$ cat config.mk
export PLATFORM = ihp-sg13g2
export DESIGN_NAME = ika2151_dac_rx_flat
export DESIGN_NICKNAME = d
export VERILOG_FILES = /design/src/rtl/ika2151_dac_pkg.sv /design/src/rtl/ika2151_dac_rx_if.sv /design/src/rtl/ika2151_fp2lin.sv /design/src/rtl/ika2151_dac_rx.sv /design/src/flat_wrapper.sv
export SDC_FILE = /design/constraint.sdc
export NUM_CORES = 1
export LEC_CHECK = 0
export ABC_AREA = 1
export ABC_CLOCK_PERIOD_IN_PS = 1100
export BUFFER_PORTS_ARGS = -buffer_cell sg13g2_buf_2
export CORE_MARGIN = 30
export CORE_UTILIZATION = 40
export CTS_CLUSTER_DIAMETER = 80
export DETAILED_ROUTE_END_ITERATION = 8
export PLACE_DENSITY = 0.63
export SLEW_MARGIN = 20
export SYNTH_ARGS = -nofsm -noshare
export SYNTH_HDL_FRONTEND = slang
export SYNTH_HIERARCHICAL = 1
export SYNTH_SLANG_ARGS = --single-unit
$ cat constraint.sdc
create_clock -name i_EMUCLK -period 1.1 [get_ports i_EMUCLK]
set_clock_uncertainty 0.1 [all_clocks]
set_input_delay 0.055 -clock i_EMUCLK [delete_from_list [all_inputs] [get_ports i_EMUCLK]]
set_output_delay 0.055 -clock i_EMUCLK [all_outputs]
set_load 0.01 [all_outputs]
$ cat src/rtl/ika2151_dac_pkg.sv
// Shared field layout and types for the YM3012-style serial DAC receiver.
package ika2151_dac_pkg;
  localparam int MANT_LSB      = 3;
  localparam int MANT_W        = 10;
  localparam int EXP_LSB       = 13;
  localparam int EXP_W         = 3;
  localparam int WORD_BITS_DEF = 16;

  typedef struct packed {
    logic [EXP_W-1:0]  e;
    logic [MANT_W-1:0] m;
  } fpword_t;
endpackage

$ cat src/rtl/ika2151_dac_rx_if.sv
// Serial input and PCM output bundle between the synth core side and the receiver.
interface ika2151_dac_rx_if;
  logic        i_phi1_PCEN_n;
  logic        i_SO;
  logic        i_SH1;
  logic        i_SH2;
  logic [15:0] o_CH1;
  logic [15:0] o_CH2;
  logic        o_CH1_VALID;
  logic        o_CH2_VALID;
  logic        o_FRAME_ERR;

  modport master (
    output i_phi1_PCEN_n, i_SO, i_SH1, i_SH2,
    input  o_CH1, o_CH2, o_CH1_VALID, o_CH2_VALID, o_FRAME_ERR
  );
  modport slave (
    input  i_phi1_PCEN_n, i_SO, i_SH1, i_SH2,
    output o_CH1, o_CH2, o_CH1_VALID, o_CH2_VALID, o_FRAME_ERR
  );
endinterface

$ cat src/rtl/ika2151_fp2lin.sv
// Floating-point DAC word (3-bit exponent, 10-bit signed mantissa) to 16-bit linear PCM.
module ika2151_fp2lin
  import ika2151_dac_pkg::*;
(
  input  fpword_t     fp,
  output logic [15:0] pcm
);
  logic signed [15:0] mext;

  always_comb begin
    mext = {{(16-MANT_W){fp.m[MANT_W-1]}}, fp.m};
    // E=1 is the unscaled mantissa; E=7 peaks at 0x7FC0 / 0x8000, so no overflow
    pcm  = (fp.e == '0) ? 16'h0000 : 16'(mext <<< (fp.e - 3'd1));
  end
endmodule

$ cat src/rtl/ika2151_dac_rx.sv
// Deserializes SO on phi1 ticks, latches on SH1/SH2 falls, and emits linear PCM one clock later.
module ika2151_dac_rx
  import ika2151_dac_pkg::*;
#(
  parameter int WORD_BITS  = WORD_BITS_DEF,
  parameter int ERR_STICKY = 0
) (
  input  logic          i_EMUCLK,
  input  logic          i_MRST_n,
  ika2151_dac_rx_if.slave bus
);
  localparam logic [4:0] THR = 5'(WORD_BITS-1);

  logic                  tick;
  logic [15:0]           sr;
  logic                  sh1_d, sh2_d;
  logic [4:0]            bitcnt;
  logic                  seen;
  logic [1:0]            fall, pend, vld;
  logic                  err, err_pend, frame_err;
  fpword_t [1:0]         cap;
  logic [1:0][15:0]      pcm, ch;

  assign tick    = ~bus.i_phi1_PCEN_n;
  assign fall[0] = tick & sh1_d & ~bus.i_SH1;
  assign fall[1] = tick & sh2_d & ~bus.i_SH2;
  // short word or colliding strobes; the very first fall after reset has no reference
  assign err     = (|fall) & seen & ((bitcnt < THR) | (&fall));

  for (genvar i = 0; i < 2; i++) begin : g_cvt
    ika2151_fp2lin u_cvt (.fp(cap[i]), .pcm(pcm[i]));
  end

  always_ff @(posedge i_EMUCLK or negedge i_MRST_n) begin
    if (!i_MRST_n) begin
      sr        <= '0;
      sh1_d     <= 1'b0;
      sh2_d     <= 1'b0;
      bitcnt    <= '0;
      seen      <= 1'b0;
      cap       <= '0;
      pend      <= '0;
      err_pend  <= 1'b0;
      vld       <= '0;
      ch        <= '0;
      frame_err <= 1'b0;
    end else begin
      // output stage runs on every edge
      vld      <= pend;
      pend     <= '0;
      err_pend <= 1'b0;
      for (int i = 0; i < 2; i++)
        if (pend[i]) ch[i] <= pcm[i];
      frame_err <= (ERR_STICKY != 0) ? (frame_err | err_pend) : err_pend;

      if (tick) begin
        sr     <= {bus.i_SO, sr[15:1]};
        sh1_d  <= bus.i_SH1;
        sh2_d  <= bus.i_SH2;
        bitcnt <= (bitcnt == 5'd31) ? bitcnt : bitcnt + 5'd1;
        // capture uses sr before this tick's shift
        for (int i = 0; i < 2; i++)
          if (fall[i]) begin
            cap[i]  <= sr[EXP_LSB+EXP_W-1:MANT_LSB];
            pend[i] <= 1'b1;
          end
        if (|fall) begin
          bitcnt   <= '0;
          seen     <= 1'b1;
          err_pend <= err;
        end
      end
    end
  end

  assign bus.o_CH1       = ch[0];
  assign bus.o_CH2       = ch[1];
  assign bus.o_CH1_VALID = vld[0];
  assign bus.o_CH2_VALID = vld[1];
  assign bus.o_FRAME_ERR = frame_err;
endmodule

$ cat src/flat_wrapper.sv
// flat-port wrapper written by rule: the top's interface ports become plain ports
module ika2151_dac_rx_flat import ika2151_dac_pkg::*;
#(
  parameter int WORD_BITS  = WORD_BITS_DEF,
  parameter int ERR_STICKY = 0
)
  (i_EMUCLK, i_MRST_n, bus_i_phi1_PCEN_n, bus_i_SO, bus_i_SH1, bus_i_SH2, bus_o_CH1, bus_o_CH2, bus_o_CH1_VALID, bus_o_CH2_VALID, bus_o_FRAME_ERR);
  ika2151_dac_rx_if bus_i ();
  input  logic i_EMUCLK;
  input  logic i_MRST_n;
  input wire logic [$bits(bus_i.i_phi1_PCEN_n)-1:0] bus_i_phi1_PCEN_n;
  input wire logic [$bits(bus_i.i_SO)-1:0] bus_i_SO;
  input wire logic [$bits(bus_i.i_SH1)-1:0] bus_i_SH1;
  input wire logic [$bits(bus_i.i_SH2)-1:0] bus_i_SH2;
  output wire logic [$bits(bus_i.o_CH1)-1:0] bus_o_CH1;
  output wire logic [$bits(bus_i.o_CH2)-1:0] bus_o_CH2;
  output wire logic [$bits(bus_i.o_CH1_VALID)-1:0] bus_o_CH1_VALID;
  output wire logic [$bits(bus_i.o_CH2_VALID)-1:0] bus_o_CH2_VALID;
  output wire logic [$bits(bus_i.o_FRAME_ERR)-1:0] bus_o_FRAME_ERR;
  assign bus_i.i_phi1_PCEN_n = bus_i_phi1_PCEN_n;
  assign bus_i.i_SO = bus_i_SO;
  assign bus_i.i_SH1 = bus_i_SH1;
  assign bus_i.i_SH2 = bus_i_SH2;
  assign bus_o_CH1 = bus_i.o_CH1;
  assign bus_o_CH2 = bus_i.o_CH2;
  assign bus_o_CH1_VALID = bus_i.o_CH1_VALID;
  assign bus_o_CH2_VALID = bus_i.o_CH2_VALID;
  assign bus_o_FRAME_ERR = bus_i.o_FRAME_ERR;
  ika2151_dac_rx #(.WORD_BITS(WORD_BITS), .ERR_STICKY(ERR_STICKY)) u_core (.i_EMUCLK(i_EMUCLK), .i_MRST_n(i_MRST_n), .bus(bus_i));
endmodule
==> impl_metrics.tcl, run 1 <==
set metrics [dict create \
    status "complete, but fails checks" \
    violations "fanout limit" \
    swShare 0.2393 \
    min_path_cells 4 \
    synthFlopType "dfrbpq_1" \
    gr-total-overflow 0 \
    post-route-min-period_ns 1.065 \
    drt_iter0_markers 112 \
    areaGrowthSynthToFinish_pct 21.71 \
    power.density_nw_per_um2 1214 \
    place_hpwl_mm 10.70 \
    hold_path_end "u_core/sr[11]" \
    cts.path.max_buffers 2 \
    clkPwrFrac 0.275 \
    cp_slowest_cell "dfrbpq_2" \
    synth-seq-cells 85 \
    worst_pin_slew_ns 0.2369 \
    gp_congestion 0.4682 \
    hold_path_class "in -> reg" \
    period_share 0.9680 \
    grt_max_degree 17 \
    combPwrFrac 0.239 \
    drt-total-wl_mm 13.54 \
    io-pin-count 41 \
    synth_cell_types 22 \
    drv_fanout 1 \
    nNetsFinal 618 \
    core_um2 19010 \
    drive_above_1_share 0.1771 \
    cp.arrival_ns 1.15 \
    numCtsBuffers 17 \
    power_uw 11600 \
    hold_viol 0 \
    crit_path_max_incr_delay_ns 0.22 \
    cp_cell_sequence "nor2_2 -> xnor2_1 -> buf_2 -> nand3_1 -> nand2_1 -> mux2_1" \
    ir_drop_mv 15.35 \
    wl_metal3_mm 6.150 \
    yosysSeqAreaShare 0.5306 \
    drt-metal2-wl_mm 7.154 \
    die_width_um 200.1 \
    die_area_um2 40030 \
    antenna_found_initial 0 \
    layout_common_cells "nand2_1, dfrbpq_1, buf_2, inv_1, buf_1" \
    required_ns 1.18 \
    grt_pass1_wl_mm 22.05 \
    cp-start-kind "flip-flop" \
    ff2ff_setup_slack_ns 0.04 \
    instances_no_fill 621 \
    insertion_delay_ns 0.30 \
    cts_root_buf "buf_8" \
    num_tap_cells 0 \
    drt_first_pass_iters 4 \
    final-setup-viol-count 0 \
    cts_tree "done" \
    reg2regPathDepth 6 \
    rsz0062_at_grt "true" \
    internal_power_uw 8822 \
    syn_nets 508 \
    start_util 0.4128 \
    fp.dieH_um 200.1 \
    cts_max_level 4 \
    synth_area_um2 7847 \
    r2r_end "u_core/bus.o_CH1[4]" \
    cts_num_sinks 85 \
    path_class "reg -> reg" \
    netlist_instances 502 \
    path_max_fanout 8 \
    dpl.cell_count 582 \
    seq_power_share 0.486 \
    yosys_warnings 6 \
    layout_commonest_cell "nand2_1" \
    r2r-start "u_core/cap[10]" \
    maxCapViolCount 0 \
    ant_nets 0 \
    grt_pass1_vias 3585 \
    clkTransAtPathRegs_ns 0.03 \
    wl_metal4_um 235 \
    slew_headroom 0.9055 \
    setup_tns_ns 0 \
    leakagePower_uw 0.6545 \
    viasPerCell 5.680 \
    drc 0 \
    rows 36 \
    routedWlPerCell_um 21.80 \
    grtUsageTotal 0.04773 \
    fmax_mhz 939.2 \
    port_buffers 40 \
    endpoint_kind "flip-flop" \
    dr_total_vias 3527 \
    syn_avg_cell_area_um2 15.63 \
    drv_slew 0 \
    worstHoldStart "bus_i_phi1_PCEN_n" \
    antennaDiodeCount 0 \
    p_sw_uw 2776 \
]
## critical path, delay by kind of cell, from the launching register on
kind | cells | cell delay (ns)
buffers and inverters | 1 | 0.14
muxes | 1 | 0.09
and+or+nand+nor | 3 | 0.27
DFF | 1 | 0.22
xor gates and xnor gates | 1 | 0.13
## per-stage QoR
step	worst slack, ns	hold WS (ns)	util	area [um^2]
finish	0.03521	0.01289	0.5025	9551
global route	-0.04771	0.02322	0.5025	9551
CTS	0.003375	0.001792	0.4978	9462
detailed placement	-0.09312	0.08606	0.4507	8568
global placement	-0.1015	0.08414	0.4507	8568
floorplan	0.04017	0.05201	-	7847
## synth_stat cells, drive strengths merged (4+ instances only)
cell	number	area, um^2
nand4	4	43.55
mux2	32	580.6
buf	22	277.6
xnor2	5	72.58
o21ai	13	117.9
nand3	32	290.3
nor3	7	78.02
dfrbpq	85	4164
nand2	170	1241
a21oi	32	290.3
inv	51	277.6
nor2	40	308.4
## what timing repair did
| action | CTS | global route |
|---|---|---|
| gates resized for setup | 3 | 16 |
| endpoints found under the hold margin | 11 | 0 |
| cloned | 0 | 0 |
| hold buffers | 4 | 0 |
| setup buffers | 2 | 5 |
| pin swaps | 1 | 12 |
| setup endpoints to repair | 14 | 24 |
## cells by family (layout without fill, tap and decap cells)
| kind of cell | after synthesis | count (layout) | synth area share |
|---|---|---|---|
| xor+xnor | 8 | 8 | 0.01480 |
| mux | 32 | 32 | 0.07399 |
| simple gates | 259 | 259 | 0.2578 |
| flops | 85 | 85 | 0.5306 |
| compound gates | 45 | 45 | 0.05202 |
| buf+inv | 73 | 192 | 0.07075 |
## flip-flops by register name, indices dropped and copies added, names as in the netlist, 2 cells and up
name / count
u_core/cap: 26
u_core/bus.o_CH2: 16
u_core/sr: 13
u_core/bitcnt: 5
u_core/bus.o_CH1: 16
u_core/pend: 2
u_core/vld: 2
## how the worst max path moves through the flow
stage                    from                   end  slack [ns]  depth (start not counted)
6_report       u_core/cap[10]   u_core/bus.o_CH1[4]        0.04                          6
5_1_grt        u_core/cap[23]  u_core/bus.o_CH2[10]       -0.05                          8
4_1_cts        u_core/cap[23]   u_core/bus.o_CH2[8]       0.003                          8
3_5_place_dp   u_core/cap[23]   u_core/bus.o_CH2[6]       -0.09                          6
3_3_place_gp   u_core/cap[23]   u_core/bus.o_CH2[6]       -0.10                          6
2_1_floorplan  u_core/cap[11]   u_core/bus.o_CH1[8]        0.04                          5
## routing by layer
| metal | part of all wire | GRT usage |
|---|---|---|
| Metal3 | 0.45 | 0.07751 |
| Metal4 | 0.017 | 0 |
| Metal5 | 0 | 0 |
| Metal2 | 0.53 | 0.1176 |
## power by group through the flow
stage | clock network, uW | registers [uW] | logic (uW)
2_1_floorplan | 0 | 5690 | 1580
6_report | 3190 | 5640 | 2770
3_3_place_gp | 0 | 5670 | 2670
5_1_grt | 3350 | 5730 | 3130
4_1_cts | 3240 | 5660 | 2740
3_5_place_dp | 0 | 5680 | 2710
## cell type report
type,instances,area [um^2]
clock buffer,17,749.3
clock inverter,11,59.88
fill,1092,9457
inverter,51,283.0
multi-input combinational,344,3143
sequential,85,4171
timing repair buffer,113,1145
No activity file was read; power rests on OpenSTA's default activity.
==> run 2: changes to the inputs <==
--- a/config.mk
+++ b/config.mk
@@ -5,7 +5,7 @@
 export SDC_FILE = /design/constraint.sdc
 export NUM_CORES = 1
 export LEC_CHECK = 0
-export ABC_AREA = 1
+export ABC_AREA = 0
 export ABC_CLOCK_PERIOD_IN_PS = 1100
 export BUFFER_PORTS_ARGS = -buffer_cell sg13g2_buf_2
 export CORE_MARGIN = 30
==> constraint.sdc (replaced) <==
create_clock -name i_EMUCLK -period 1.1 [get_ports i_EMUCLK]
set_clock_uncertainty 0.1 [all_clocks]
set_input_delay 0.22 -clock i_EMUCLK [delete_from_list [all_inputs] [get_ports i_EMUCLK]]
set_output_delay 0.22 -clock i_EMUCLK [all_outputs]
set_load 0.01 [all_outputs]
==> impl_metrics.tcl, run 2 <==
set metrics [dict create \
    netlist_instances 362 \
    hold_path_class "in -> reg" \
    antennaDiodeCount 0 \
    cts_num_sinks 85 \
    largest_reg_flops 26 \
    grt_max_degree 17 \
    period_share 0.9716 \
    ys_top_cells_by_count "dfrbpq_1, mux2_1, o21ai_1" \
    syn_nets 368 \
    hold_viol 0 \
    cp_cell_sequence "mux2_1 -> a22oi_1 -> a221oi_1 -> mux2_1" \
    rows 37 \
    cp_top_family "multiplexers" \
    grt_use_metal4 0 \
    gr-total-overflow 0 \
    use_metal3 0.07247 \
    cts_max_level 4 \
    grt_use_metal2 0.1066 \
    numCtsBuffers 17 \
    cts_hold_repair.buffers 0 \
    cts_root_buf "buf_8" \
    fmax_mhz 935.7 \
    crit_path_max_incr_delay_ns 0.23 \
    violations "fanout limit" \
    yosys_warnings 6 \
    cts.path.max_buffers 2 \
    placed_cell_area_um2 8798 \
    layout_common_cells "mux2_1, dfrbpq_1, buf_2, buf_1, inv_1" \
    maxCapViolCount 0 \
    drive_above_1_share 0.2395 \
    die_area_um2 41270 \
    ir_drop_mv 7.697 \
    place_hpwl_mm 10.15 \
    start_util 0.4110 \
    power.density_nw_per_um2 1375 \
    slew_headroom 0.9113 \
    drt_first_pass_iters 4 \
    clkTransAtPathRegs_ns 0.03 \
    cts_setup_buffers 0 \
    layout_commonest_cell "mux2_1" \
    drt-total-wl_mm 13.43 \
    cts_tree "done" \
    io-pin-count 41 \
    path_buf_inv 0 \
    post-route-util 0.4855 \
    nNetsFinal 473 \
    dr_total_vias 3105 \
    drt_iter0_markers 158 \
    routedWlPerCell_um 28.21 \
    final_area_um2 9680 \
    netlist.area_leader.share 0.5081 \
    top_usage_layer "Metal2" \
    rsz0062_at_grt "true" \
    yosysSeqAreaShare 0.5081 \
    synthTopCellsByArea "dfrbpq_1, mux2_1, mux4_1, buf_8, a221oi_1" \
    syn_avg_cell_area_um2 22.64 \
    endpoint_kind "flip-flop" \
    synth_comb_area_leader "multiplexers" \
    synth-seq-cells 85 \
    synth-xor-area-share 0 \
    yosys.area_share.simple 0.08413 \
    synth_compound_area_frac 0.08963 \
    grtUsageTotal 0.04389 \
    synth_top_cell_by_area "dfrbpq_1" \
    areaGrowthSynthToFinish_pct 18.11 \
    cp-start-kind "flip-flop" \
    final-setup-viol-count 0 \
    path_max_fanout 8 \
    synthFlopType "dfrbpq_1" \
    drv_fanout 1 \
    regMostFlops "u_core/cap" \
    yosys-mux-area-fraction 0.2473 \
    fp.dieH_um 203.1 \
    leakagePower_uw 0.7209 \
    grt_pass1_wl_mm 21.12 \
    die_width_um 203.1 \
    synth_cell_types 30 \
    viasPerCell 6.523 \
    crit_top_cell "mux2_1" \
    post-route-min-period_ns 1.069 \
    cp_slowest_cell "a221oi_1" \
    grt_pass1_vias 3246 \
    insertion_delay_ns 0.29 \
    port_buffers 40 \
    ant_nets 0 \
    antenna_found_initial 0 \
    drv_slew 0 \
    synth_area_um2 8196 \
    cp.arrival_ns 1.14 \
    gp_congestion 0.4952 \
    num_tap_cells 0 \
    core_um2 19940 \
    required_ns 1.17 \
    path_class "reg -> reg" \
    worst_pin_slew_ns 0.2225 \
    drc 0 \
    status "complete, but fails checks" \
]
run 2: cell types whose count changed after synthesis, moves of 8 or more:
| cell | change |
|---|---|
| a21o_1 | +13 |
| a21oi_1 | -17 |
| a221oi_1 | +14 |
| and2_1 | +8 |
| inv_1 | -40 |
| mux2_1 | +53 |
| mux2_2 | +9 |
| mux4_1 | +8 |
| nand2_1 | -161 |
| nand3_1 | -26 |
| nor2_1 | -21 |
run 2: kinds of logic (layout without fill, tap and decap cells):
kind of cell    Yosys count  in the layout
buf+inv                  35            149
simple gates             74             74
flops                    85             85
mux                     102            102
compound gates           66             66
run 2: where the power goes:
| group | switching, uW | internal (uW) |
|---|---|---|
| logic | 1460 | 2130 |
| registers | 760 | 5760 |
| clock network | 992 | 2200 |
run 2: worst paths after layout:
path                       depth (start not counted)                endpoint  slack [ns]             from
hold reg to reg                                    0  u_core/bus.o_FRAME_ERR        0.09  u_core/err_pend
hold / removal                                     2           u_core/sr[15]        0.02         bus_i_SO
setup / recovery                                   4     u_core/bus.o_CH1[7]        0.03   u_core/cap[12]
setup reg to reg                                   4     u_core/bus.o_CH1[7]        0.03   u_core/cap[12]
max in group asynchronous                          2           u_core/cap[7]        0.51         i_MRST_n
min in group asynchronous                          1          u_core/pend[0]        0.09         i_MRST_n
run 2: routing by layer:
metal | part of all wire | wire length (um) | vias up
Metal1 | - | - | 1631
Metal2 | 0.53 | 7081 | 1430
Metal3 | 0.46 | 6195 | 44
Metal4 | 0.011 | 151 | 0
Metal5 | 0 | 0 | -
run 2: metrics by stage:
stage / power (uW) / setup slack (ns) / hold WS [ns] / instances / TNS (ns)
6_report: 13310 / 0.03125 / 0.02075 / 476 / 0
5_1_grt: 13950 / -0.02645 / 0.008629 / 476 / -0.02645
3_5_place_dp: 10100 / -0.04611 / 0.08743 / 448 / -0.1223
4_1_cts: 13340 / 0.003283 / 0.009230 / 476 / 0
3_3_place_gp: 10030 / 0.01169 / 0.08561 / 448 / 0
2_1_floorplan: 9062 / 0.06104 / 0.08358 / 362 / 0
run 2: area by class of cell:
type	count	area, um^2
Clock buffer	17	749.3
Clock inverter	11	59.88
Fill cell	1096	10260
Inverter	13	76.20
Multi-Input combinational cell	242	3458
Sequential cell	85	4175
Timing Repair Buffer	108	1161
run 2: worst register-to-register path, stage delays in order (launching register included):
cell	delay, ns
dfrbpq_2	0.22
mux2_1	0.18
a22oi_1	0.08
a221oi_1	0.23
mux2_1	0.14
run 2: repair_timing:
action                                 in CTS  in global routing
endpoints found under the hold margin       0                  0
cloned                                      0                  0
gates resized for setup                     4                 16
pin swaps                                   1                  3
setup endpoints to repair                   6                 21
==> run 3: changes to the inputs <==
--- a/config.mk
+++ b/config.mk
@@ -6,13 +6,14 @@
 export NUM_CORES = 1
 export LEC_CHECK = 0
 export ABC_AREA = 0
-export ABC_CLOCK_PERIOD_IN_PS = 1100
+export ABC_CLOCK_PERIOD_IN_PS = 1200
 export BUFFER_PORTS_ARGS = -buffer_cell sg13g2_buf_2
+export CORE_ASPECT_RATIO = 0.8
 export CORE_MARGIN = 30
 export CORE_UTILIZATION = 40
 export CTS_CLUSTER_DIAMETER = 80
 export DETAILED_ROUTE_END_ITERATION = 8
-export PLACE_DENSITY = 0.63
+export PLACE_DENSITY = 0.6
 export SLEW_MARGIN = 20
 export SYNTH_ARGS = -nofsm -noshare
 export SYNTH_HDL_FRONTEND = slang
==> constraint.sdc (replaced) <==
create_clock -name i_EMUCLK -period 1.2 [get_ports i_EMUCLK]
set_clock_uncertainty 0.1 [all_clocks]
set_input_delay 0.24 -clock i_EMUCLK [delete_from_list [all_inputs] [get_ports i_EMUCLK]]
set_output_delay 0.24 -clock i_EMUCLK [all_outputs]
set_load 0.05 [all_outputs]
==> impl_metrics.tcl, run 3 (synthesis results as in run 2) <==
set metrics [dict create \
    port_buffers 40 \
    cp.arrival_ns 1.20 \
    power.density_nw_per_um2 1345 \
    start_util 0.4123 \
    num_tap_cells 0 \
    path_class "reg -> reg" \
    grt_max_degree 17 \
    antenna_found_initial 0 \
    drt_first_pass_iters 4 \
    cp_cell_sequence "buf_4 -> buf_1 -> a22oi_1 -> a221oi_1 -> mux2_1" \
    die_area_um2 41370 \
    r2r_end "u_core/bus.o_CH2[7]" \
    cp_top_family "buffers and inverters" \
    required_ns 1.28 \
    cp-start-kind "flip-flop" \
    instances_no_fill 470 \
    dr_total_vias 3131 \
    routedWlPerCell_um 30.54 \
    regArea_um2 4164 \
    drt-metal2-wl_mm 7.483 \
    nNetsFinal 467 \
    numCtsBuffers 17 \
    hold_viol 0 \
    fp.dieH_um 188.0 \
    grtUsageTotal 0.04669 \
    core_um2 19880 \
    viasPerCell 6.662 \
    die_width_um 220.0 \
    post-route-util 0.4769 \
    areaGrowthSynthToFinish_pct 15.67 \
    cp-startpoint "u_core/cap[24]" \
    drv_fanout 1 \
    dpl.cell_count 442 \
    setup_tns_ns 0 \
    cts.path.max_buffers 2 \
    leakagePower_uw 0.7223 \
    reg2regPathDepth 5 \
    multi_input_area_um2 3451 \
    final-setup-viol-count 0 \
    hold_path_class "in -> reg" \
    cts_tree "done" \
    grt_pass1_wl_mm 22.70 \
    r2r-start "u_core/cap[24]" \
    grt_pass1_vias 3388 \
    cts_num_sinks 85 \
    clkTransAtPathRegs_ns 0.03 \
    fillers 1111 \
    holdWs_ns 0.04447 \
    ant_nets 0 \
    drt-total-wl_mm 14.35 \
    violations "fanout limit" \
    regMostFlops "u_core/cap" \
    drt_iter0_markers 113 \
    post-route-min-period_ns 1.119 \
    drv_slew 0 \
    period_share 0.9328 \
    maxCapViolCount 0 \
    drive_above_1_share 0.2170 \
    path_max_fanout 8 \
    wl_metal4_um 180 \
    ir_drop_mv 22.99 \
    rsz0062_at_grt "false" \
    wl_metal3_mm 6.690 \
    gp_congestion 0.5083 \
    antennaDiodeCount 0 \
    fmax_mhz 893.3 \
    slew_headroom 0.9093 \
    power_uw 12750 \
    cp_slowest_cell "dfrbpq_1" \
    path_buf_inv 2 \
    io-pin-count 41 \
    endpoint "u_core/bus.o_CH2[7]" \
    gr-total-overflow 0 \
    endpoint_kind "flip-flop" \
    drc 0 \
    crit_cells 5 \
    rows 33 \
    insertion_delay_ns 0.29 \
    crit_path_max_incr_delay_ns 0.25 \
    status "complete, but fails checks" \
    place_hpwl_mm 10.82 \
    largest_reg_flops 26 \
    worst_pin_slew_ns 0.2275 \
    cts_hold_repair.buffers 0 \
    cts_max_level 4 \
    cts_root_buf "buf_8" \
    layout_common_cells "mux2_1, dfrbpq_1, buf_2, buf_1, inv_1" \
    ff2ff_setup_slack_ns 0.08 \
]
run 3: metrics by stage:
step	area (um^2)	worst slack [ns]
floorplan	8196	0.1595
global placement	8660	0.08362
detailed placement	8660	0.04616
CTS	9469	0.04199
global route	9480	0.02405
finish	9480	0.08061
run 3: worst min-delay path by stage:
stage	from	end	slack, ns	cells after the start
floorplan	u_core/err_pend	u_core/bus.o_FRAME_ERR	0.08	0
global placement	u_core/err_pend	u_core/bus.o_FRAME_ERR	0.09	0
detailed placement	u_core/err_pend	u_core/bus.o_FRAME_ERR	0.09	0
CTS	bus_i_SO	u_core/sr[15]	0.03	2
global route	bus_i_SO	u_core/sr[15]	0.04	2
finish	bus_i_SO	u_core/sr[15]	0.04	2
run 3: worst register-to-register path, delay by kind of cell (launching register included):
family          cells  stage delay (ns)
buf+inv             2             0.27
compound gates      2             0.26
flops               1             0.25
mux                 1             0.13
run 3: layout make-up:
type                    instances  area share
flip-flops and latches         85      0.4392
repair buffers                102      0.1035
clock buffers                  17     0.07904
multi-input cells             242      0.3640
inverters                      13    0.007847
clock inverters                11    0.006316
run 3: where the power goes:
group / internal, uW / switching [uW] / total (uW)
Sequential: 5260 / 711 / 5970
Combinational: 1870 / 1970 / 3840
Clock: 2020 / 914 / 2930
Total: 9150 / 3600 / 12700
run 3: what timing repair did:
| action | in CTS | in global routing |
|---|---|---|
| hold endpoints to repair | 0 | 0 |
| setup endpoints to repair | 0 | 4 |
| setup buffers | 0 | 0 |
| gates resized for setup | 0 | 4 |
run 3: metal layers:
layer | part of all wire | up-vias | GRT usage
Metal5 | 0 | - | 0
Metal4 | 0.013 | 0 | 0.0003113
Metal2 | 0.52 | 1472 | 0.1092
Metal1 | - | 1618 | -
Metal3 | 0.47 | 41 | 0.07979
